File: src/rtl/memory_pkg.sv
// Shared memory-subsystem types: L2-TLB <-> PTW request/answer payloads and
// the PTW request arbiter state encoding and owner codes.
package memory_pkg;

  localparam int unsigned VPN_W = 27;
  localparam int unsigned PPN_W = 44;

  typedef struct packed {
    logic             valid;
    logic [VPN_W-1:0] vpn;
  } l2tlb_ptw_req_t;

  typedef struct packed {
    logic             valid;
    logic [PPN_W-1:0] ppn;
    logic             fault;
  } ptw_l2tlb_ans_t;

  typedef enum logic [1:0] {
    PTW_ARB_IDLE  = 2'd0,
    PTW_ARB_ISSUE = 2'd1,
    PTW_ARB_WALK  = 2'd2,
    PTW_ARB_REPLY = 2'd3
  } ptw_arb_state_t;

  localparam logic PTW_ARB_OWNER_I = 1'b0;
  localparam logic PTW_ARB_OWNER_D = 1'b1;

endpackage

File: src/rtl/ptw_arb_rr.sv
// Two-way round-robin grant between I and D L2-TLB requests.
// Only compiled when PTW_ARB_RR_EN is defined.
`ifdef PTW_ARB_RR_EN
module ptw_arb_rr (
  input  logic clk,
  input  logic rst_n,
  input  logic itlb_vld,
  input  logic dtlb_vld,
  input  logic accept,
  output logic grant_d
);

  // pointer = side preferred on a tie (0 = I, 1 = D)
  logic ptr;

  always_comb begin
    grant_d = dtlb_vld;
    if (itlb_vld && dtlb_vld) grant_d = ptr;
  end

  always_ff @(posedge clk) begin
    if (!rst_n)      ptr <= 1'b0;
    else if (accept) ptr <= ~grant_d;
  end

endmodule
`endif

File: src/rtl/ptw_req_arbiter.sv
// Shares one page-table walker between the I- and D-side L2 TLBs.
// PTW_ARB_RR_EN selects round-robin arbitration; otherwise the D side has fixed priority.
import memory_pkg::*;

module ptw_req_arbiter (
  input  logic           clk_i,
  input  logic           rst_ni,
  input  logic           flush_i,
  input  l2tlb_ptw_req_t itlb_req_i,
  output logic           itlb_req_rdy_o,
  output ptw_l2tlb_ans_t itlb_ans_o,
  input  logic           itlb_ans_rdy_i,
  input  l2tlb_ptw_req_t dtlb_req_i,
  output logic           dtlb_req_rdy_o,
  output ptw_l2tlb_ans_t dtlb_ans_o,
  input  logic           dtlb_ans_rdy_i,
  output l2tlb_ptw_req_t ptw_req_o,
  input  logic           ptw_req_rdy_i,
  input  ptw_l2tlb_ans_t ptw_ans_i,
  output logic           ptw_ans_rdy_o
);

  ptw_arb_state_t state;
  l2tlb_ptw_req_t req_buf;
  ptw_l2tlb_ans_t ans_buf;
  logic           owner;
  logic           itlb_ans_vld;
  logic           dtlb_ans_vld;
  logic           grant_d;
  logic           accept;
  logic           owner_rdy;

`ifdef PTW_ARB_RR_EN
  ptw_arb_rr u_rr (
    .clk      (clk_i),
    .rst_n    (rst_ni),
    .itlb_vld (itlb_req_i.valid),
    .dtlb_vld (dtlb_req_i.valid),
    .accept   (accept),
    .grant_d  (grant_d)
  );
`else
  assign grant_d = dtlb_req_i.valid;
`endif

  // Flush suppresses the ready so a requester never sees a dropped acceptance.
  always_comb begin
    accept         = (state == PTW_ARB_IDLE) && !flush_i &&
                     (itlb_req_i.valid || dtlb_req_i.valid);
    itlb_req_rdy_o = accept && !grant_d;
    dtlb_req_rdy_o = accept && grant_d;
    owner_rdy      = (owner == PTW_ARB_OWNER_D) ? dtlb_ans_rdy_i : itlb_ans_rdy_i;
  end

  always_comb begin
    ptw_req_o        = req_buf;
    itlb_ans_o       = ans_buf;
    itlb_ans_o.valid = itlb_ans_vld;
    dtlb_ans_o       = ans_buf;
    dtlb_ans_o.valid = dtlb_ans_vld;
  end

  always_ff @(posedge clk_i) begin
    if (!rst_ni) begin
      state         <= PTW_ARB_IDLE;
      req_buf       <= '0;
      ans_buf       <= '0;
      owner         <= PTW_ARB_OWNER_I;
      itlb_ans_vld  <= 1'b0;
      dtlb_ans_vld  <= 1'b0;
      ptw_ans_rdy_o <= 1'b0;
    end else if (flush_i) begin
      state         <= PTW_ARB_IDLE;
      req_buf.valid <= 1'b0;
      itlb_ans_vld  <= 1'b0;
      dtlb_ans_vld  <= 1'b0;
      ptw_ans_rdy_o <= 1'b0;
    end else begin
      unique case (state)
        PTW_ARB_IDLE: begin
          if (accept) begin
            req_buf <= grant_d ? dtlb_req_i : itlb_req_i;
            owner   <= grant_d;
            state   <= PTW_ARB_ISSUE;
          end
        end
        PTW_ARB_ISSUE: begin
          if (ptw_req_rdy_i) begin
            req_buf.valid <= 1'b0;
            ptw_ans_rdy_o <= 1'b1;
            state         <= PTW_ARB_WALK;
          end
        end
        PTW_ARB_WALK: begin
          if (ptw_ans_i.valid) begin
            ans_buf       <= ptw_ans_i;
            ptw_ans_rdy_o <= 1'b0;
            if (owner == PTW_ARB_OWNER_D) dtlb_ans_vld <= 1'b1;
            else                          itlb_ans_vld <= 1'b1;
            state         <= PTW_ARB_REPLY;
          end
        end
        PTW_ARB_REPLY: begin
          if (owner_rdy) begin
            itlb_ans_vld <= 1'b0;
            dtlb_ans_vld <= 1'b0;
            state        <= PTW_ARB_IDLE;
          end
        end
        default: state <= PTW_ARB_IDLE;
      endcase
    end
  end

endmodule

File: config.mk
export PLATFORM = asap7
export DESIGN_NAME = ptw_req_arbiter
export DESIGN_NICKNAME = d
export VERILOG_FILES = /design/src/rtl/memory_pkg.sv /design/src/rtl/ptw_arb_rr.sv /design/src/rtl/ptw_req_arbiter.sv
export SDC_FILE = /design/constraint.sdc
export NUM_CORES = 1
export LEC_CHECK = 0
export ABC_AREA = 1
export ABC_CLOCK_PERIOD_IN_PS = 290
export BUFFER_PORTS_ARGS = -buffer_cell BUFx2_ASAP7_75t_R
export CORE_ASPECT_RATIO = 1.75
export CORE_MARGIN = 0.5
export CORE_UTILIZATION = 49
export CORNER = TC
export DETAILED_ROUTE_END_ITERATION = 16
export GPL_TIMING_DRIVEN = 0
export PLACE_DENSITY = 0.82
export SYNTH_ARGS = -nofsm -noshare
export SYNTH_HDL_FRONTEND = slang
export SYNTH_SLANG_ARGS = --single-unit
File: constraint.sdc
# times in ps, capacitances in fF
create_clock -name clk_i -period 290 [get_ports clk_i]
set_clock_uncertainty 5 [all_clocks]
set_input_delay 0 -clock clk_i [delete_from_list [all_inputs] [get_ports clk_i]]
set_output_delay 0 -clock clk_i [all_outputs]
set_load 5 [all_outputs]
File: asap7_excerpts/config.mk
# Excerpt of asap7/config.mk
# The design's config.mk overrides what is set with ?=.
export DONT_USE_CELLS          = *x1p*_ASAP7* *xp*_ASAP7*
export DONT_USE_CELLS          += SDF* ICG*
export IO_PLACER_H             ?= M4
export IO_PLACER_V             ?= M5
export MIN_ROUTING_LAYER       ?= M2
export MIN_CLK_ROUTING_LAYER   ?= M4
export MAX_ROUTING_LAYER       ?= M7
File: asap7_excerpts/tech.lef
# Excerpt of asap7/lef/asap7_tech_1x_201209.lef
LAYER M1
  TYPE ROUTING ;
  DIRECTION VERTICAL ;
  PITCH 0.036 ;
  WIDTH 0.018 ;
END M1
LAYER M2
  TYPE ROUTING ;
  DIRECTION HORIZONTAL ;
  WIDTH 0.018 ;
  PITCH 0.045 0.036 ;
END M2
LAYER M3
  TYPE ROUTING ;
  DIRECTION VERTICAL ;
  PITCH 0.036 ;
  WIDTH 0.018 ;
END M3
LAYER M4
  TYPE ROUTING ;
  DIRECTION HORIZONTAL ;
  PITCH 0.048 ;
  WIDTH 0.024 ;
END M4
LAYER M5
  TYPE ROUTING ;
  DIRECTION VERTICAL ;
  PITCH 0.048 ;
  WIDTH 0.024 ;
END M5
LAYER M6
  TYPE ROUTING ;
  DIRECTION HORIZONTAL ;
  PITCH 0.064 ;
  WIDTH 0.032 ;
END M6
LAYER M7
  TYPE ROUTING ;
  DIRECTION VERTICAL ;
  PITCH 0.064 ;
  WIDTH 0.032 ;
  TYPE ROUTING ;
  DIRECTION VERTICAL ;
END M7
# Excerpt of asap7/lef/asap7sc7p5t_28_R_1x_220121a.lef
SITE asap7sc7p5t
  CLASS CORE ;
  SIZE 0.054 BY 0.270 ;
END asap7sc7p5t
File: asap7_excerpts/setRC.tcl
# Excerpt of asap7/setRC.tcl
# Resistance in kohm and capacitance in fF, per um of wire. Final timing uses extracted values instead.
set_layer_rc -layer M2 -resistance 4.62311E-02 -capacitance 1.84542E-01
set_layer_rc -layer M3 -resistance 3.63251E-02 -capacitance 1.53955E-01
set_layer_rc -layer M4 -resistance 2.03083E-02 -capacitance 1.89434E-01
set_layer_rc -layer M5 -resistance 1.93005E-02 -capacitance 1.71593E-01
set_layer_rc -layer M6 -resistance 1.18619E-02 -capacitance 1.76146E-01
set_layer_rc -layer M7 -resistance 1.25311E-02 -capacitance 1.47030E-01
set_wire_rc -signal -resistance 3.23151E-02 -capacitance 1.73323E-01
set_wire_rc -clock -resistance 5.13971E-02 -capacitance 1.44549E-01
File: asap7_excerpts/cells.lib
/* Parts of the Liberty data used for synthesis and timing (excerpt, values as in the source).
   Cells: for some kinds of gate, the type with the most instances after synthesis (run 1). Some
   cells of the worst setup path after synthesis (run 1) are included. Some of that path's arcs have
   their delay table, with only the index points near the path's slews and loads. Of an arc's
   conditions, only those that set its delay on the path are kept. Units and nominal conditions, the
   same in each file, are given once. Other cells, attributes and tables are omitted. */
/* asap7/lib/NLDM/asap7sc7p5t_AO_RVT_TT_nldm_211120.lib.gz */
library (asap7sc7p5t_AO_RVT_TT_nldm_211120) {
  delay_model : table_lookup;
  capacitive_load_unit (1,ff);
  leakage_power_unit : "1pW";
  time_unit : "1ps";
  voltage_unit : "1V";
  input_threshold_pct_fall : 50;
  input_threshold_pct_rise : 50;
  nom_temperature : 25;
  nom_voltage : 0.7;
  output_threshold_pct_fall : 50;
  output_threshold_pct_rise : 50;
  slew_lower_threshold_pct_fall : 10;
  slew_lower_threshold_pct_rise : 10;
  slew_upper_threshold_pct_fall : 90;
  slew_upper_threshold_pct_rise : 90;
  operating_conditions (PVT_0P7V_25C) {
    process : 1;
    temperature : 25;
    voltage : 0.7;
  }
  lu_table_template (delay_template_7x7_x1) {
    variable_1 : input_net_transition;
    variable_2 : total_output_net_capacitance;
  }
  cell (AOI21x1_ASAP7_75t_R) {
    area : 0.11664;
    leakage_power () {
      value : 126.959;
    }
    pin (Y) {
      direction : output;
      function : "(!A1 * !B) + (!A2 * !B)";
      timing () {
        related_pin : "A2";
        timing_sense : negative_unate;
        timing_type : combinational;
        cell_rise (delay_template_7x7_x1) {
          index_1 ("10, 20, 40");
          index_2 ("0.36, 0.72");
          values ( \
            "10.205, 11.6247", \
            "12.4691, 14.1163", \
            "15.6743, 17.6764" \
          );
        }
      }
    }
    pin (A1) {
      direction : input;
      capacitance : 1.11252;
    }
    pin (A2) {
      direction : input;
      capacitance : 0.963289;
    }
    pin (B) {
      direction : input;
      capacitance : 1.13437;
    }
  }
}
/* asap7/lib/NLDM/asap7sc7p5t_INVBUF_RVT_TT_nldm_220122.lib.gz */
library (asap7sc7p5t_INVBUF_RVT_TT_nldm_211120) {
  lu_table_template (delay_template_7x7_x1) {
    variable_1 : input_net_transition;
    variable_2 : total_output_net_capacitance;
  }
  cell (BUFx12f_ASAP7_75t_R) {
    area : 0.26244;
    pin (Y) {
      direction : output;
      function : "A";
      timing () {
        related_pin : "A";
        timing_sense : positive_unate;
        timing_type : combinational;
        cell_fall (delay_template_7x7_x1) {
          index_1 ("5, 10, 20, 40, 80");
          index_2 ("5.76, 11.52, 23.04, 46.08");
          values ( \
            "16.2531, 18.6136, 22.5512, 29.5339", \
            "18.1214, 20.4883, 24.4453, 31.4325", \
            "21.6225, 23.9807, 27.9103, 34.9016", \
            "27.5888, 30.0249, 34.0631, 41.1239", \
            "35.7581, 38.3931, 42.6129, 49.87" \
          );
        }
      }
    }
    pin (A) {
      direction : input;
      capacitance : 2.34288;
    }
  }
  cell (BUFx2_ASAP7_75t_R) {
    area : 0.0729;
    leakage_power () {
      value : 136.426;
    }
    pin (Y) {
      direction : output;
      function : "A";
    }
    pin (A) {
      direction : input;
      capacitance : 0.534279;
    }
  }
  cell (INVx1_ASAP7_75t_R) {
    area : 0.04374;
    leakage_power () {
      value : 51.1588;
    }
    pin (Y) {
      direction : output;
      function : "!A";
    }
    pin (A) {
      direction : input;
      capacitance : 0.619928;
    }
  }
  cell (INVx8_ASAP7_75t_R) {
    area : 0.1458;
    pin (Y) {
      direction : output;
      function : "!A";
      timing () {
        related_pin : "A";
        timing_sense : negative_unate;
        timing_type : combinational;
        cell_rise (delay_template_7x7_x1) {
          index_1 ("10, 20");
          index_2 ("5.76, 11.52");
          values ( \
            "8.65449, 11.6337", \
            "11.387, 15.2391" \
          );
        }
      }
    }
    pin (A) {
      direction : input;
      capacitance : 4.61057;
    }
  }
}
/* asap7/lib/NLDM/asap7sc7p5t_OA_RVT_TT_nldm_211120.lib.gz */
library (asap7sc7p5t_OA_RVT_TT_nldm_211120) {
  lu_table_template (delay_template_7x7_x1) {
    variable_1 : input_net_transition;
    variable_2 : total_output_net_capacitance;
  }
  cell (OA21x2_ASAP7_75t_R) {
    area : 0.10206;
    leakage_power () {
      value : 177.822;
    }
    pin (Y) {
      direction : output;
      function : "(A1 * B) + (A2 * B)";
      timing () {
        related_pin : "B";
        timing_sense : positive_unate;
        timing_type : combinational;
        when : "(A1 * !A2)";
        cell_rise (delay_template_7x7_x1) {
          index_1 ("10, 20");
          index_2 ("1.44, 2.88");
          values ( \
            "22.9436, 26.6196", \
            "25.2324, 28.9025" \
          );
        }
      }
    }
    pin (A1) {
      direction : input;
      capacitance : 0.554684;
    }
    pin (A2) {
      direction : input;
      capacitance : 0.584891;
    }
    pin (B) {
      direction : input;
      capacitance : 0.572654;
    }
  }
}
/* asap7/lib/NLDM/asap7sc7p5t_SEQ_RVT_TT_nldm_220123.lib */
library (asap7sc7p5t_SEQ_RVT_TT_nldm_220123) {
  lu_table_template (delay_template_7x7) {
    variable_1 : input_net_transition;
    variable_2 : total_output_net_capacitance;
  }
  cell (DFFHQNx1_ASAP7_75t_R) {
    area : 0.2916;
    leakage_power () {
      value : 229.737;
    }
    pin (QN) {
      direction : output;
      function : "IQN";
      timing () {
        related_pin : "CLK";
        timing_sense : non_unate;
        timing_type : rising_edge;
        cell_fall (delay_template_7x7) {
          index_1 ("5, 10");
          index_2 ("1.44, 2.88, 5.76");
          values ( \
            "50.6291, 58.9449, 71.3712", \
            "52.3665, 60.6831, 73.1098" \
          );
        }
      }
    }
    pin (CLK) {
      direction : input;
      capacitance : 0.474736;
    }
    pin (D) {
      direction : input;
      capacitance : 0.558822;
    }
    ff (IQN,IQNN) {
      clocked_on : "CLK";
      next_state : "!D";
    }
  }
}
/* asap7/lib/NLDM/asap7sc7p5t_SIMPLE_RVT_TT_nldm_211120.lib.gz */
library (asap7sc7p5t_SIMPLE_RVT_TT_nldm_211120) {
  lu_table_template (delay_template_7x7_x1) {
    variable_1 : input_net_transition;
    variable_2 : total_output_net_capacitance;
  }
  cell (AND2x4_ASAP7_75t_R) {
    area : 0.1458;
    pin (Y) {
      direction : output;
      function : "(A * B)";
      timing () {
        related_pin : "A";
        timing_sense : positive_unate;
        timing_type : combinational;
        cell_fall (delay_template_7x7_x1) {
          index_1 ("5, 10, 20");
          index_2 ("2.88, 5.76");
          values ( \
            "19.2919, 22.3736", \
            "21.0385, 24.1266", \
            "24.7494, 27.8549" \
          );
        }
      }
    }
    pin (A) {
      direction : input;
      capacitance : 1.02282;
    }
    pin (B) {
      direction : input;
      capacitance : 0.986417;
    }
  }
  cell (NOR2x2_ASAP7_75t_R) {
    area : 0.1458;
    pin (Y) {
      direction : output;
      function : "(!A * !B)";
      timing () {
        related_pin : "B";
        timing_sense : negative_unate;
        timing_type : combinational;
        cell_fall (delay_template_7x7_x1) {
          index_1 ("10, 20");
          index_2 ("1.44, 2.88, 5.76");
          values ( \
            "9.17407, 11.6296, 16.5004", \
            "11.8038, 14.945, 20.0166" \
          );
        }
      }
    }
    pin (A) {
      direction : input;
      capacitance : 1.93079;
    }
    pin (B) {
      direction : input;
      capacitance : 2.05083;
    }
  }
}
[Word-level counts from Yosys, hierarchy flattened]
Cells that the tools add are included.
Word-level totals
  bits in registers: 79
  output and inout bits: 123
  logic and storage cells: 59
Operators by class
  mux-type cells: 20
  bitwise logic cells: 2
  reductions and logical operators: 19
  equal/unequal tests: 9
Operators by type and width (number)
  $mux 28: 2
  $ne 2x2->1 const B: 6
  $reduce_and 3->1: 4
  $reduce_and 4->1: 3
  $mux 1: 9
  $mux 2: 4
  $pmux 1 s2: 4
  $pmux 2 s4: 1
  $reduce_bool 2->1: 3
  $eq 2x2->1 const B: 2
  $logic_and 1x1->1: 4
  $eq 2x1->1 const B: 1
  $logic_not 1->1: 2
  $logic_not 2->1: 1
  $not 1->1: 2
  $reduce_or 2->1: 1
  $logic_or 1x1->1: 1

[Logic depth before layout (Yosys ltp)]
Gate-level depths: netlist (run 1).
  depth after elaboration: 5
  gate-level depth with buffers: 8
  gate-level depth less buffers: 6

[Least setup slack after synthesis (run 1)]
Ideal clock, no wire load.
  kind: flip-flop to flip-flop
  from: reg state[0]
  to: reg ans_buf (netlist bit dtlb_ans_o[24])
  data required time: 265.4 ps
  library setup time: 19.6 ps
  cell stages (with the launch flop): 9
  path slack: 70.6 ps
  clock period less this slack: 219.4 ps
  path buffers: 3
  data arrival time: 194.7 ps
  cells stage by stage: DFFHQNx1 -> BUFx12f -> INVx8 -> NOR2x2 -> AND2x4 -> BUFx12f -> BUFx12f -> AOI21x1 -> OA21x2
On the way
  word-level cells in the longest chain between the ends: 2
RTL lines
  start: declaration: line ptw_req_arbiter.sv:23  | ptw_arb_state_t state;
  start signal: assignment: line ptw_req_arbiter.sv:65  | state <= PTW_ARB_IDLE;
  start signal: assignment: line ptw_req_arbiter.sv:73  | state <= PTW_ARB_IDLE;
  start signal: assignment: line ptw_req_arbiter.sv:84  | state <= PTW_ARB_ISSUE;
  $eq 2x2->1: line ptw_req_arbiter.sv:79  | unique case (state)
  $reduce_and 3->1 (no source line)
  end signal: assignment: line ptw_req_arbiter.sv:96  | ans_buf <= ptw_ans_i;
  end: declaration: line ptw_req_arbiter.sv:25  | ptw_l2tlb_ans_t ans_buf;
No other way between the ends.
A chain may end at the register's enable or synchronous reset.

[Worst setup path after layout (run 1)]
  from: reg state[0]
  to: out dtlb_req_rdy_o
On the way
  word-level cells in the longest chain between the ends: 4
RTL lines
  $logic_not 2->1: line ptw_req_arbiter.sv:48  | accept = (state == PTW_ARB_IDLE) && !flush_i &&
  $logic_and 1x1->1 (2 in series): line ptw_req_arbiter.sv:48
  $logic_and 1x1->1: line ptw_req_arbiter.sv:51  | dtlb_req_rdy_o = accept && grant_d;
  end: declaration: line ptw_req_arbiter.sv:14  | output logic dtlb_req_rdy_o,
No other way between the ends.

[Use of the excerpt's cells after synthesis (run 1)]
Instances and area
  INVx1: number 131, total area 5.730 µm²
  DFFHQNx1: number 79, total area 23.036 µm²
  AOI21x1: number 79, total area 9.215 µm²
  BUFx2: number 58, total area 4.228 µm²
  OA21x2: number 46, total area 4.695 µm²
  BUFx12f: number 9, total area 2.362 µm²
  AND2x4: number 2, total area 0.292 µm²
  INVx8: number 1, total area 0.146 µm²
  NOR2x2: number 1, total area 0.146 µm²
  types not in the excerpt (17): number 156, total area 14.886 µm²
  all cells: number 562, total area 64.735 µm²

[Cell delays on the worst setup path before layout (run 1)]
Ideal clock, no wire load.
Start of the path
  kind: flip-flop to flip-flop
  clock arrival at the launching flip-flop: 0.0 ps
Arcs
  DFFHQNx1: arc CLK to QN, edge in and out rise to fall, slew at the input 0.0 ps, load 2.34 fF, cell delay 54.1 ps, output arrival 54.1 ps
  BUFx12f: arc A to Y, edge in and out fall to fall, slew at the input 31.2 ps, load 10.27 fF, cell delay 26.9 ps, output arrival 80.9 ps
  INVx8: arc A to Y, edge in and out fall to rise, slew at the input 12.1 ps, load 5.75 fF, cell delay 9.2 ps, output arrival 90.2 ps
  NOR2x2: arc B to Y, edge in and out rise to fall, slew at the input 10.2 ps, load 1.00 fF, cell delay 8.5 ps, output arrival 98.6 ps
  AND2x4: arc A to Y, edge in and out fall to fall, slew at the input 10.8 ps, load 2.34 fF, cell delay 20.8 ps, output arrival 119.4 ps
  BUFx12f: arc A to Y, edge in and out fall to fall, slew at the input 8.9 ps, load 14.23 fF, cell delay 21.0 ps, output arrival 140.4 ps
  BUFx12f: arc A to Y, edge in and out fall to fall, slew at the input 13.9 ps, load 9.62 fF, cell delay 21.1 ps, output arrival 161.5 ps
  AOI21x1: arc A2 to Y, edge in and out fall to rise, slew at the input 11.1 ps, load 0.57 fF, cell delay 11.3 ps, output arrival 172.8 ps
  OA21x2: arc B to Y, edge in and out rise to rise, slew at the input 15.5 ps, load 0.56 fF, cell delay 21.9 ps, output arrival 194.7 ps
End of the path
  data arrival time: 194.7 ps
  data required time: 265.4 ps
  path slack: 70.6 ps

==> results list, run 1 <==
* Worst-case headroom to the max-slew limit: 0.792
* Max Transition Viols Final: 0
- Start-to-end type of the worst setup path: register to output port
- Cell count after synthesis: 562
* Width of the die: 9.69 um
- Switching fraction of total power: 0.276
- Count of antenna diodes in the layout: 0
- 231 I/O pins were placed.
* P_sw: 239 uW
* Pin count of the biggest net entering global routing: 14
* Global-route wire length before repair: 2760 um
- Setup repair after global routing left no endpoint under its margin.
* Instance area after placement: 84.8 sq um
* Final standard cell area without fillers: 105 sq um
- Clock tree synthesis selected as its root buffer the cell BUFx4_ASAP7_75t_R.
- Area inside the core boundary: 131 sq um
* Maximum vdd drop: 3.85 mV
- The routed layout has 6525 vias.
- Number of routed nets with antenna violations: 0
- FF+latch count, synth: 79
* Critical path cell sequence: BUFx12, NAND2x2, INVx3, AND2x4, BUFx12f, NAND2x2, INVx1, BUFx2
- The floorplan step defined a die boundary enclosing 157 sq um.
* Reg2Reg Depth: 9
- Of the cells placed in the final design, the portion with a size suffix greater than 1 is 0.628.
- The share of the Yosys chip area taken by registers is 0.356.
- Number of global-route vias before repair: 6440
- Layout Utilization: 0.801
- Max-cap violations in this run came to 0.
- After filler insertion, the fill cell instance count of the layout stands at 473.
- Reg-to-reg startpoint: state[0]$_SDFFE_PP0P_
* Detailed-route DRC error count: 0
- Routed via count divided by cell count: 5.64
- The largest individual stage delay along the critical path comes from the cell DFFHQNx1_ASAP7_75t_R.
- Of all cell types, the one taking the most synthesized area is DFFHQNx1_ASAP7_75t_R.
- For this run, the slowest stage of the critical path takes 56 ps.
* Post-synthesis instance area: 64.7 sq um
- GR Util All Layers: 0.135
- In this run the power density over the cells is 8280 mW/mm^2.
- Leakage Power: 107 nW
- Detailed placement ended at an HPWL of 1150 um.
- By area the synthesized netlist is led by DFFHQNx1_ASAP7_75t_R, AOI21x1_ASAP7_75t_R, INVx1_ASAP7_75t_R, AO21x1_ASAP7_75t_R, OA21x2_ASAP7_75t_R.
* Area growth syn-to-layout: 61.6%
* Logic pwr share: 0.267
* Clock slew at the register clock pins of the worst setup and hold paths: 29 ps
- The pre-antenna-repair detailed-routing pass consisted of 4 iterations.
* Hold/Removal Path Class: input port to register
- No sink is reached through more buffers than the 2 on the longest clock path.
* Required @ worst endpoint: 285 ps
* Worst setup endpoint: dtlb_req_rdy_o
- Final global-route overflow total: 0
- Critical path fanouts, max: 10
- Number of hold-slack violations in the final timing report: 1
* Worst Tran Pin Value: 66.4 ps
* Yosys synthesis warning count: 1
* Placement row count: 56
* Result of the run: complete, but fails checks
- Average wire length per cell after detail routing: 1.62 um
- TritonCTS Buffers: 9
- Post-synthesis net count: 670
* Internal power component: 627 uW
* Final weighted congestion in routability-driven placement: 0.562
- Based on the critical path, the design can be clocked at up to 3590 MHz.
- The smallest clock period supported by the final layout is computed as 278 ps.
- Setup total negative slack on the finished layout was measured at 0 ps.
- Count of cell types in the netlist: 26
- Floorplan die height: 16.2 um
* Slack of the worst reg-to-reg path: 45 ps
* Net count of the finished layout: 1147
- The H-tree was split into 3 levels.
* Combined area of the multi-input logic cells: 27.5 sq um
- Mean post-synth cell area: 0.115 sq um
* Proportion of netlist area held by the largest area contributor: 0.356
- At the worst endpoint, the arrival time is 273 ps.
* CTS tree: done
* Startpoint kind of the worst setup timing path: register
* Clock latency on the worst-skew pair: 63 ps
* Worst R2R End: dtlb_ans_o[25]$_SDFFE_PN0P_
* Worst hold-check slack: -2.01 ps
- Total wire length: 1870 um
- For this configuration, the core starts out at a cell density of 0.496.
* Setup Buffers After CTS: 0
- Kind of end point of the critical path: output port
- Setup violations remaining at the end of the flow were counted as 0.
* Critical path startpoint: state[0]$_SDFFE_PP0P_
- The share of total power dissipated in sequential elements is 0.394.
* Fraction of the cycle the final worst path needs: 0.960
* Register Area: 23.0 sq um
- Number of clock sinks: 79
- Violated checks: hold timing
* Top cell by count, worst path: NAND2x2_ASAP7_75t_R
- Violation count after the first detailed-route iteration: 66
- Buffers placed on the I/O ports in this run total 230.
- Clock power share: 0.339
[cell families after synthesis]
family,after synthesis,synth area share
buf+inv,217,0.221
simple gates,79,0.122
flops,79,0.356
compound gates,187,0.301
[critical path, delay by kind of cell (launching register included)]
| kind | cells | cell delay [ps] |
|---|---|---|
| buffers and inverters | 5 | 103 |
| DFF | 1 | 56 |
| and+or+nand+nor | 3 | 49 |
[worst min path at each step]
stage,from,endpoint,slack [ps],cells after the start
floorplan,ptw_ans_i[0],dtlb_ans_o[0]$_SDFFE_PN0P_,15,3
global placement,ptw_ans_i[35],dtlb_ans_o[35]$_SDFFE_PN0P_,33,4
detailed placement,ptw_ans_i[24],dtlb_ans_o[24]$_SDFFE_PN0P_,33,4
CTS,ptw_req_rdy_i,ptw_ans_rdy_o$_SDFFE_PP0P_,-28,4
global route,dtlb_req_i[21],ptw_req_o[21]$_SDFFE_PN0P_,0.4,6
finish,dtlb_ans_rdy_i,itlb_ans_vld$_SDFFE_PP0P_,-2,6
[power groups by stage]
stage / combinational (mW) / clock (mW) / sequential, mW
5_1_grt: 0.239 / 0.301 / 0.342
3_3_place_gp: 0.168 / 0 / 0.355
6_report: 0.231 / 0.294 / 0.341
4_1_cts: 0.213 / 0.291 / 0.341
2_1_floorplan: 0.123 / 0 / 0.354
3_5_place_dp: 0.170 / 0 / 0.355
[synth_stat cells]
master	number
BUFx6f_ASAP7_75t_R	5
AO21x1_ASAP7_75t_R	58
AOI21x1_ASAP7_75t_R	79
NOR2x2_ASAP7_75t_R	1
OR2x2_ASAP7_75t_R	1
OAI21x1_ASAP7_75t_R	3
AND3x1_ASAP7_75t_R	1
INVx2_ASAP7_75t_R	2
BUFx5_ASAP7_75t_R	1
AOI211x1_ASAP7_75t_R	1
BUFx2_ASAP7_75t_R	58
INVx3_ASAP7_75t_R	1
INVx1_ASAP7_75t_R	131
OR4x1_ASAP7_75t_R	1
BUFx3_ASAP7_75t_R	9
INVx8_ASAP7_75t_R	1
OA21x2_ASAP7_75t_R	46
AND2x4_ASAP7_75t_R	2
NAND2x1_ASAP7_75t_R	26
DFFHQNx1_ASAP7_75t_R	79
AND2x2_ASAP7_75t_R	27
BUFx12f_ASAP7_75t_R	9
OR3x1_ASAP7_75t_R	1
NOR2x1_ASAP7_75t_R	6
NAND3x1_ASAP7_75t_R	3
NAND2x2_ASAP7_75t_R	10
[cells in the final DEF (no fill, tap or decap), drive strengths merged]
cell    Yosys  routed
NOR2        7       7
OR3         1       1
AND2       29      29
NAND2      36      36
OR4         1       1
AO21       58      58
OAI21       3       3
DFFHQN     79      79
AND3        1       1
NAND3       3       3
OR2         1       1
OA21       46      46
AOI211      1       1
BUF        82     563
INV       135     136
AOI21      79      79
[flip-flops by register name (all words and copies together), names as in the netlist]
| name | flops |
|---|---|
| dtlb_ans_vld | 1 |
| ptw_ans_rdy_o | 1 |
| state | 2 |
| ptw_req_o | 28 |
| owner | 1 |
| dtlb_ans_o | 45 |
| itlb_ans_vld | 1 |
[layout make-up]
| type | instances | area share |
|---|---|---|
| flip-flops and latches | 79 | 0.220 |
| multi-input cells | 266 | 0.263 |
| well taps | 112 | 0.0312 |
| clock inverters | 1 | 0.000976 |
| repair buffers | 466 | 0.325 |
| inverters | 135 | 0.0580 |
| clock buffers | 15 | 0.0238 |
| plain buffers | 82 | 0.0783 |
[timing repair]
item                                    4_1_cts  5_1_grt
hold endpoints to repair                     78       18
hold buffers                                185       51
endpoints found under the setup margin        0        1
resized for setup                             0        2
[per-layer routing]
layer  global-route usage  wire length [um]  vias up
M7                      0                 0        -
M6                      0                 0        0
M5                 0.0375                69        0
M4                 0.0419               203      105
M3                  0.327              1060      448
M2                  0.238               536     3351
M1                      -                 -     2621
[through the flow]
step	power, mW	cells	worst slack (ps)
2_1_floorplan	0.477	562	70.6
3_3_place_gp	0.523	904	64.2
3_5_place_dp	0.525	904	61.4
4_1_cts	0.845	1105	5.07
5_1_grt	0.882	1156	1.93
6_report	0.866	1156	11.7
No activity file was read; power rests on OpenSTA's default activity.
==> run 2, diff against run 1 <==
- PLACE_DENSITY: 0.82 -> 0.81
==> results list, run 2 (same netlist as run 1, synthesis figures left out) <==
* Result of the run: finished clean (was complete, but fails checks)
- The remaining antenna violation count after routing came to 0 (unchanged).
* Cell with the largest stage delay on the worst path: DFFHQNx1_ASAP7_75t_R (unchanged)
- Instance area after placement: 84.8 sq um (unchanged)
- The total die area came to 157 sq um (unchanged).
- Fraction of layout cells with a size suffix above 1: 0.629 (was 0.628)
- The kind of start point of the critical path is a register (unchanged).
- The maximum level of the CTS H-tree is 3 (unchanged).
* Max-capacitance violation count: 0 (unchanged)
- The kind of capture point of the worst setup path is an output port (unchanged).
- Worst-case headroom to the max-slew limit: 0.798 (was 0.792)
- Max Transition Viols Final: 0 (unchanged)
* Area growth syn-to-layout: 61.7% (was 61.6%)
- Final standard cell area without fillers: 105 sq um (about the same)
* Finished Layout Cells: 1157 (was 1156)
* Pin count of the biggest net entering global routing: 14 (unchanged)
- The clock latency on the worst-skew pair came to 63 ps (about the same).
* Placement row count: 56 (unchanged)
* Number of global-route vias before repair: 6340 (was 6440)
* Clock slew at the register clock pins of the worst setup and hold paths: 27 ps (was 29 ps)
- The peak supply drop came to 2.96 mV (was 3.85 mV).
- DR WL M4: 212 um (was 203 um)
* Width of the die: 9.69 um (unchanged)
- Area inside the core boundary: 131 sq um (unchanged)
- Power per cell area: 8190 mW/mm^2 (was 8280 mW/mm^2)
- Critical path fanouts, max: 10 (unchanged)
* Routed via count divided by cell count: 5.59 (was 5.64)
- Slowest Stage Delay on Critical Path: 55 ps (was 56 ps)
- Detailed-route DRC error count: 0 (unchanged)
- Count of antenna diodes in the layout: 0 (unchanged)
* Number of hold-slack violations in the final timing report: 0 (was 1)
* Place WS: 61.4 ps (about the same)
* Leakage Power: 107 nW (about the same)
- The number of port buffers was 230 (unchanged).
* Overall via count from detail_route: 6469 (was 6525)
- The kind of cell adding the most delay to the critical path was buffers and inverters (unchanged).
- The achievable frequency came to 3570 MHz (was 3590 MHz).
* Final global-route overflow total: 0 (unchanged)
- The M2 layer wirelength in the final routing came to 515 um (was 536 um).
* Total negative slack for setup checks: 0 ps (unchanged)
- The M3 wire length came to 1030 um (was 1060 um).
- DP Wirelength: 1160 um (was 1150 um)
- The flip-flop count of the largest register after layout was 45 (unchanged).
* Total wire length: 1830 um (was 1870 um)
* Violation count after the first detailed-route iteration: 47 (was 66)
- The routed length per instance is 1.58 um (was 1.62 um).
- Maximum root-to-sink buffer count: 2 (unchanged)
- Root Buffer: BUFx4_ASAP7_75t_R (unchanged)
- The number of CTS-inserted buffers is 9 (unchanged).
* Number of placed instances with taps included: 904 (unchanged)
- CTS tree: done (unchanged)
- The classification of the worst setup path is register to output port (unchanged).
- Worst Tran Pin Value: 64.7 ps (was 66.4 ps)
- The final layout net count is 1149 (was 1147).
- The setup slack of the critical path after layout was 9.85 ps (was 11.7 ps).
- Reg-to-reg startpoint: state[0]$_SDFFE_PP0P_ (unchanged)
- The vertical die dimension was 16.2 um (unchanged).
- Leading cell types in the layout, fill and taps excluded: BUFx2_ASAP7_75t_R, INVx1_ASAP7_75t_R, AOI21x1_ASAP7_75t_R, DFFHQNx1_ASAP7_75t_R, AO21x1_ASAP7_75t_R (unchanged)
* Final setup vio count: 0 (unchanged)
* Fraction of the cycle the final worst path needs: 0.966 (was 0.960)
- Initial cell density of the core: 0.496 (unchanged)
* Sum of buffers and inverters on the critical path: 5 (unchanged)
- The startpoint of the tightest hold check path is dtlb_req_i[18] (was dtlb_ans_rdy_i).
- The first-pass GRT wire length was 2680 um (was 2760 um).
- Arrival time at the worst endpoint: 275 ps (was 273 ps)
- Top cell by count, worst path: NAND2x2_ASAP7_75t_R (unchanged)
- The overall track demand over capacity in global routing is 0.133 (was 0.135).
- Critical path cell sequence: BUFx12, NAND2x2, INVx3, AND2x4, BUFx12f, NAND2x2, INVx1, BUFx2 (unchanged)
- First-pass iteration count of the detailed router: 4 (unchanged)
* Final weighted congestion in routability-driven placement: 0.557 (was 0.562)
* Required @ worst endpoint: 285 ps (about the same)
- The clock sink total was 79 (unchanged).
* Leading cell type in the layout, fill and taps excluded: BUFx2_ASAP7_75t_R (unchanged)
* Hold/Removal Path Class: input port to register (unchanged)
* Number of top-level pins: 231 (unchanged)
- Final worst path period need: 280 ps (was 278 ps)
- The beginning of the critical path is state[0]$_SDFFE_PP0P_ (unchanged).
- Slack of the worst reg-to-reg path: 46 ps (was 45 ps)
## run 2: routing by layer
layer | up-vias | GRT usage | part of all wire
M6 | 0 | 0 | 0
M1 | 2624 | - | -
M3 | 493 | 0.318 | 0.56
M5 | 0 | 0.0425 | 0.037
M2 | 3238 | 0.231 | 0.28
M7 | - | 0 | 0
M4 | 114 | 0.0417 | 0.12
## run 2: path summary, 6_finish.rpt
| kind | end | depth (start not counted) |
|---|---|---|
| max | dtlb_req_rdy_o | 8 |
| min | ptw_req_o[18]$_SDFFE_PN0P_ | 6 |
| max reg2reg | dtlb_ans_o[25]$_SDFFE_PN0P_ | 9 |
| min reg2reg | ptw_req_o[23]$_SDFFE_PN0P_ | 2 |
## run 2: where the power goes
part	switching [mW]	leakage [nW]	total (mW)	internal (mW)
clock network	0.115	3.56	0.284	0.170
logic	0.113	86.5	0.231	0.118
registers	0.00531	17.4	0.341	0.336
total	0.233	107	0.857	0.624
## run 2: timing repair
item,4_1_cts,5_1_grt
hold endpoints to repair,78,19
endpoints found under the setup margin,0,1
gates resized for setup,0,2
hold buffers,185,53
setup buffers,0,0
## run 2: per-stage QoR
stage	hold WS, ps	power (mW)	utilization
2_1_floorplan	14.6	0.477	-
3_3_place_gp	33.0	0.523	0.649
3_5_place_dp	33.2	0.525	0.649
4_1_cts	-27.1	0.840	0.771
5_1_grt	0.122	0.874	0.801
6_report	2.30	0.857	0.801
## run 2: layout make-up
class | count | area, sq um
timing repair buffer | 468 | 34.1
multi-input combinational | 266 | 27.5
fill | 496 | 26.0
sequential | 79 | 23.0
buffer | 82 | 8.19
inverter | 135 | 6.07
tap | 112 | 3.27
clock buffer | 14 | 2.41
clock inverter | 1 | 0.102
## run 2: worst min-delay path, cell delays in order
cell and delay, ps:
BUFx2_ASAP7_75t_R 15, AND2x2_ASAP7_75t_R 17, AO21x1_ASAP7_75t_R 17, BUFx2_ASAP7_75t_R 19, NAND2x2_ASAP7_75t_R 11, AOI21x1_ASAP7_75t_R 9
==> run 3, diff against run 2 <==
--- a/constraint.sdc
+++ b/constraint.sdc
@@ -4,3 +4,3 @@
 set_input_delay 0 -clock clk_i [delete_from_list [all_inputs] [get_ports clk_i]]
 set_output_delay 0 -clock clk_i [all_outputs]
-set_load 5 [all_outputs]
+set_load 0.5 [all_outputs]
==> results list, run 3 (same netlist as run 1, synthesis figures left out) <==
- The die span in x is 9.69 um (unchanged).
- The hold violation total from the final report is 0 (unchanged).
- The area after detailed placement was 84.8 sq um (unchanged).
* Power per cell area: 7960 mW/mm^2 (was 8190 mW/mm^2)
* Number of buffers inserted by hold repair at cts: 185 (unchanged)
- Number of global-route vias before repair: 6340 (unchanged)
- The register-to-register setup slack is 46 ps (about the same).
* Count of antenna diodes in the layout: 0 (unchanged)
* Clock latency on the worst-skew pair: 62 ps (was 63 ps)
- Reg-to-reg startpoint: state[0]$_SDFFE_PP0P_ (unchanged)
- Leading cell type in the layout, fill and taps excluded: BUFx2_ASAP7_75t_R (unchanged)
- The beginning of the critical path is state[0]$_SDFFE_PP0P_ (unchanged).
* H-tree levels: 3 (unchanged)
- Max-capacitance violation count: 0 (unchanged)
- The number of port buffers was 230 (unchanged).
- The transition time at the pin with the least slew margin is 64.8 ps (was 64.7 ps).
- The cell repeated most along the worst path is BUFx12f_ASAP7_75t_R (was NAND2x2_ASAP7_75t_R).
* Final worst path period need: 275 ps (was 280 ps)
* Startpoint kind of the worst setup timing path: register (unchanged)
- Slowest Stage Delay on Critical Path: 62 ps (was 55 ps)
- Final weighted congestion in routability-driven placement: 0.557 (unchanged)
* Area of the die: 157 sq um (unchanged)
* Final global-route overflow total: 0 (unchanged)
- Cell with the largest stage delay on the worst path: DFFHQNx1_ASAP7_75t_R (unchanged)
- The number of cells on the critical path is 8 (unchanged).
- Leading cell types in the layout, fill and taps excluded: BUFx2_ASAP7_75t_R, INVx1_ASAP7_75t_R, AOI21x1_ASAP7_75t_R, DFFHQNx1_ASAP7_75t_R, AO21x1_ASAP7_75t_R (unchanged).
- The maximum clock insertion buffer count came to 2 (unchanged).
* First-pass iteration count of the detailed router: 5 (was 4)
- The core region area is 131 sq um (unchanged).
- The setup slack after placement was 61.4 ps (unchanged).
* Global-route wire length before repair: 2680 um (unchanged)
- Overall via count from detail_route: 6441 (was 6469)
* Hold/Removal Path Class: input port to register (unchanged)
- Sum of buffers and inverters on the critical path: 5 (unchanged)
- The startpoint of the tightest hold check path is dtlb_req_i[18] (unchanged).
- The CTS tree is done (unchanged).
- Routed via count divided by cell count: 5.57 (was 5.59)
* Arrival time at the worst endpoint: 270 ps (was 275 ps)
- Initial cell density of the core: 0.496 (unchanged)
- Pin count of the biggest net entering global routing: 14 (unchanged)
- The clock-pin slew on the worst setup and hold paths came to 27 ps (about the same).
- The DRC marker count from the first detailed-route iteration is 35 (was 47).
* Max Clock Freq: 3640 MHz (was 3570 MHz)
* Root Buffer: BUFx4_ASAP7_75t_R (unchanged)
* Layout Utilization: 0.801 (about the same)
* Worst R2R End: dtlb_ans_o[25]$_SDFFE_PN0P_ (unchanged)
- The endpoint of the worst setup timing path was dtlb_req_rdy_o (unchanged).
- Result of the run: finished clean (unchanged)
* Final setup vio count: 0 (unchanged)
- The number of placed I/O pins is 231 (unchanged).
* Area growth syn-to-layout: 61.6% (was 61.7%)
- Max FFs per register: 45 (unchanged)
- Number of placed instances with taps included: 904 (unchanged)
- Critical path fanouts, max: 10 (unchanged)
- The final-report max-slew violation count came to 0 (unchanged).
- The worst hold margin was 3.33 ps (was 2.30 ps).
- The count of standard-cell rows is 56 (unchanged).
- Final standard cell area without fillers: 105 sq um (about the same)
- The fraction of final layout cells sized beyond drive strength 1 is 0.628 (was 0.629).
- Worst-case headroom to the max-slew limit: 0.798 (about the same)
- The accumulated negative setup slack is 0 ps (unchanged).
- The count of buffers added by post-CTS timing repair for setup is 0 (unchanged).
- The routed length per instance was 1.54 um (was 1.58 um).
* Net count of the finished layout: 1149 (unchanged)
* Cells resized by post-CTS repair: 0 (unchanged)
* GR Util All Layers: 0.133 (unchanged)
* Critical path cell sequence: BUFx12f, NAND2x2, INVx3, AND2x4, BUFx12f, NAND2x1, INVx1, BUFx2 (was BUFx12, NAND2x2, INVx3, AND2x4, BUFx12f, NAND2x2, INVx1, BUFx2)
- Setup repair after global routing missed its margin: no
* Kind of end point of the critical path: output port (unchanged)
- The classification of the worst setup path was register to output port (unchanged).
* TritonCTS Buffers: 9 (unchanged)
* Floorplan die height: 16.2 um (unchanged)
- The clock sink total is 79 (unchanged).
* Family with the most delay on the worst path: buffers and inverters (unchanged)
* Total wire length: 1790 um (was 1830 um)
- The cell leakage power is 107 nW (about the same).
- The data required time at the worst endpoint is 285 ps (about the same).
* Finished Layout Cells: 1157 (unchanged)
- Fraction of the cycle the final worst path needs: 0.947 (was 0.966)
- Final worst setup slack: 15.3 ps (was 9.85 ps)
- Reg2Reg Depth: 9 (unchanged)
- Number of routed nets with antenna violations: 0 (unchanged)
- The overall power after layout came to 833 uW (was 857 uW).
- The HPWL after detailed placement was 1160 um (unchanged).
- Maximum vdd drop: 3.37 mV (was 2.96 mV)
* Detailed-route DRC error count: 0 (unchanged)
==> run 3: changes by cell type in the layout (fill, tap and decap cells not counted) <==
cell	change
BUFx12f_ASAP7_75t_R	+1
NAND2x2_ASAP7_75t_R	-1
BUFx12_ASAP7_75t_R	-1
NAND2x1_ASAP7_75t_R	+1
==> run 3: where the power goes <==
group          internal (mW)  total, mW  switching, mW
sequential             0.336      0.341        0.00539
clock                  0.170      0.284          0.114
combinational          0.118      0.208         0.0900
total                  0.623      0.833          0.210
==> run 3: cell type report <==
type | count | area [sq um]
Timing Repair Buffer | 468 | 34.1
Buffer | 82 | 8.22
Clock inverter | 1 | 0.102
Inverter | 135 | 6.07
Clock buffer | 14 | 2.41
Multi-Input combinational cell | 266 | 27.4
Fill cell | 494 | 26.0
Sequential cell | 79 | 23.0
Tap cell | 112 | 3.27
==> run 3: worst min path at each step <==
stage / endpoint / cells past startpoint
floorplan: dtlb_ans_o[0]$_SDFFE_PN0P_ / 3
global placement: dtlb_ans_o[36]$_SDFFE_PN0P_ / 4
detailed placement: dtlb_ans_o[21]$_SDFFE_PN0P_ / 4
CTS: ptw_req_o[6]$_SDFFE_PN0P_ / 4
global route: ptw_req_o[22]$_SDFFE_PN0P_ / 6
finish: ptw_req_o[18]$_SDFFE_PN0P_ / 6
==> run 3: metal layers <==
layer / global-route usage / routed length, um / vias up / share of wire
M2: 0.231 / 516 / 3243 / 0.29
M7: 0 / 0 / - / 0
M4: 0.0417 / 208 / 117 / 0.12
M5: 0.0425 / 73 / 0 / 0.041
M3: 0.318 / 989 / 457 / 0.55
M6: 0 / 0 / 0 / 0
M1: - / - / 2624 / -
==> run 3: worst min-delay path, cell delays in order <==
cell	delay [ps]
BUFx2_ASAP7_75t_R	15
AND2x2_ASAP7_75t_R	18
AO21x1_ASAP7_75t_R	17
BUFx2_ASAP7_75t_R	19
NAND2x2_ASAP7_75t_R	11
AOI21x1_ASAP7_75t_R	9
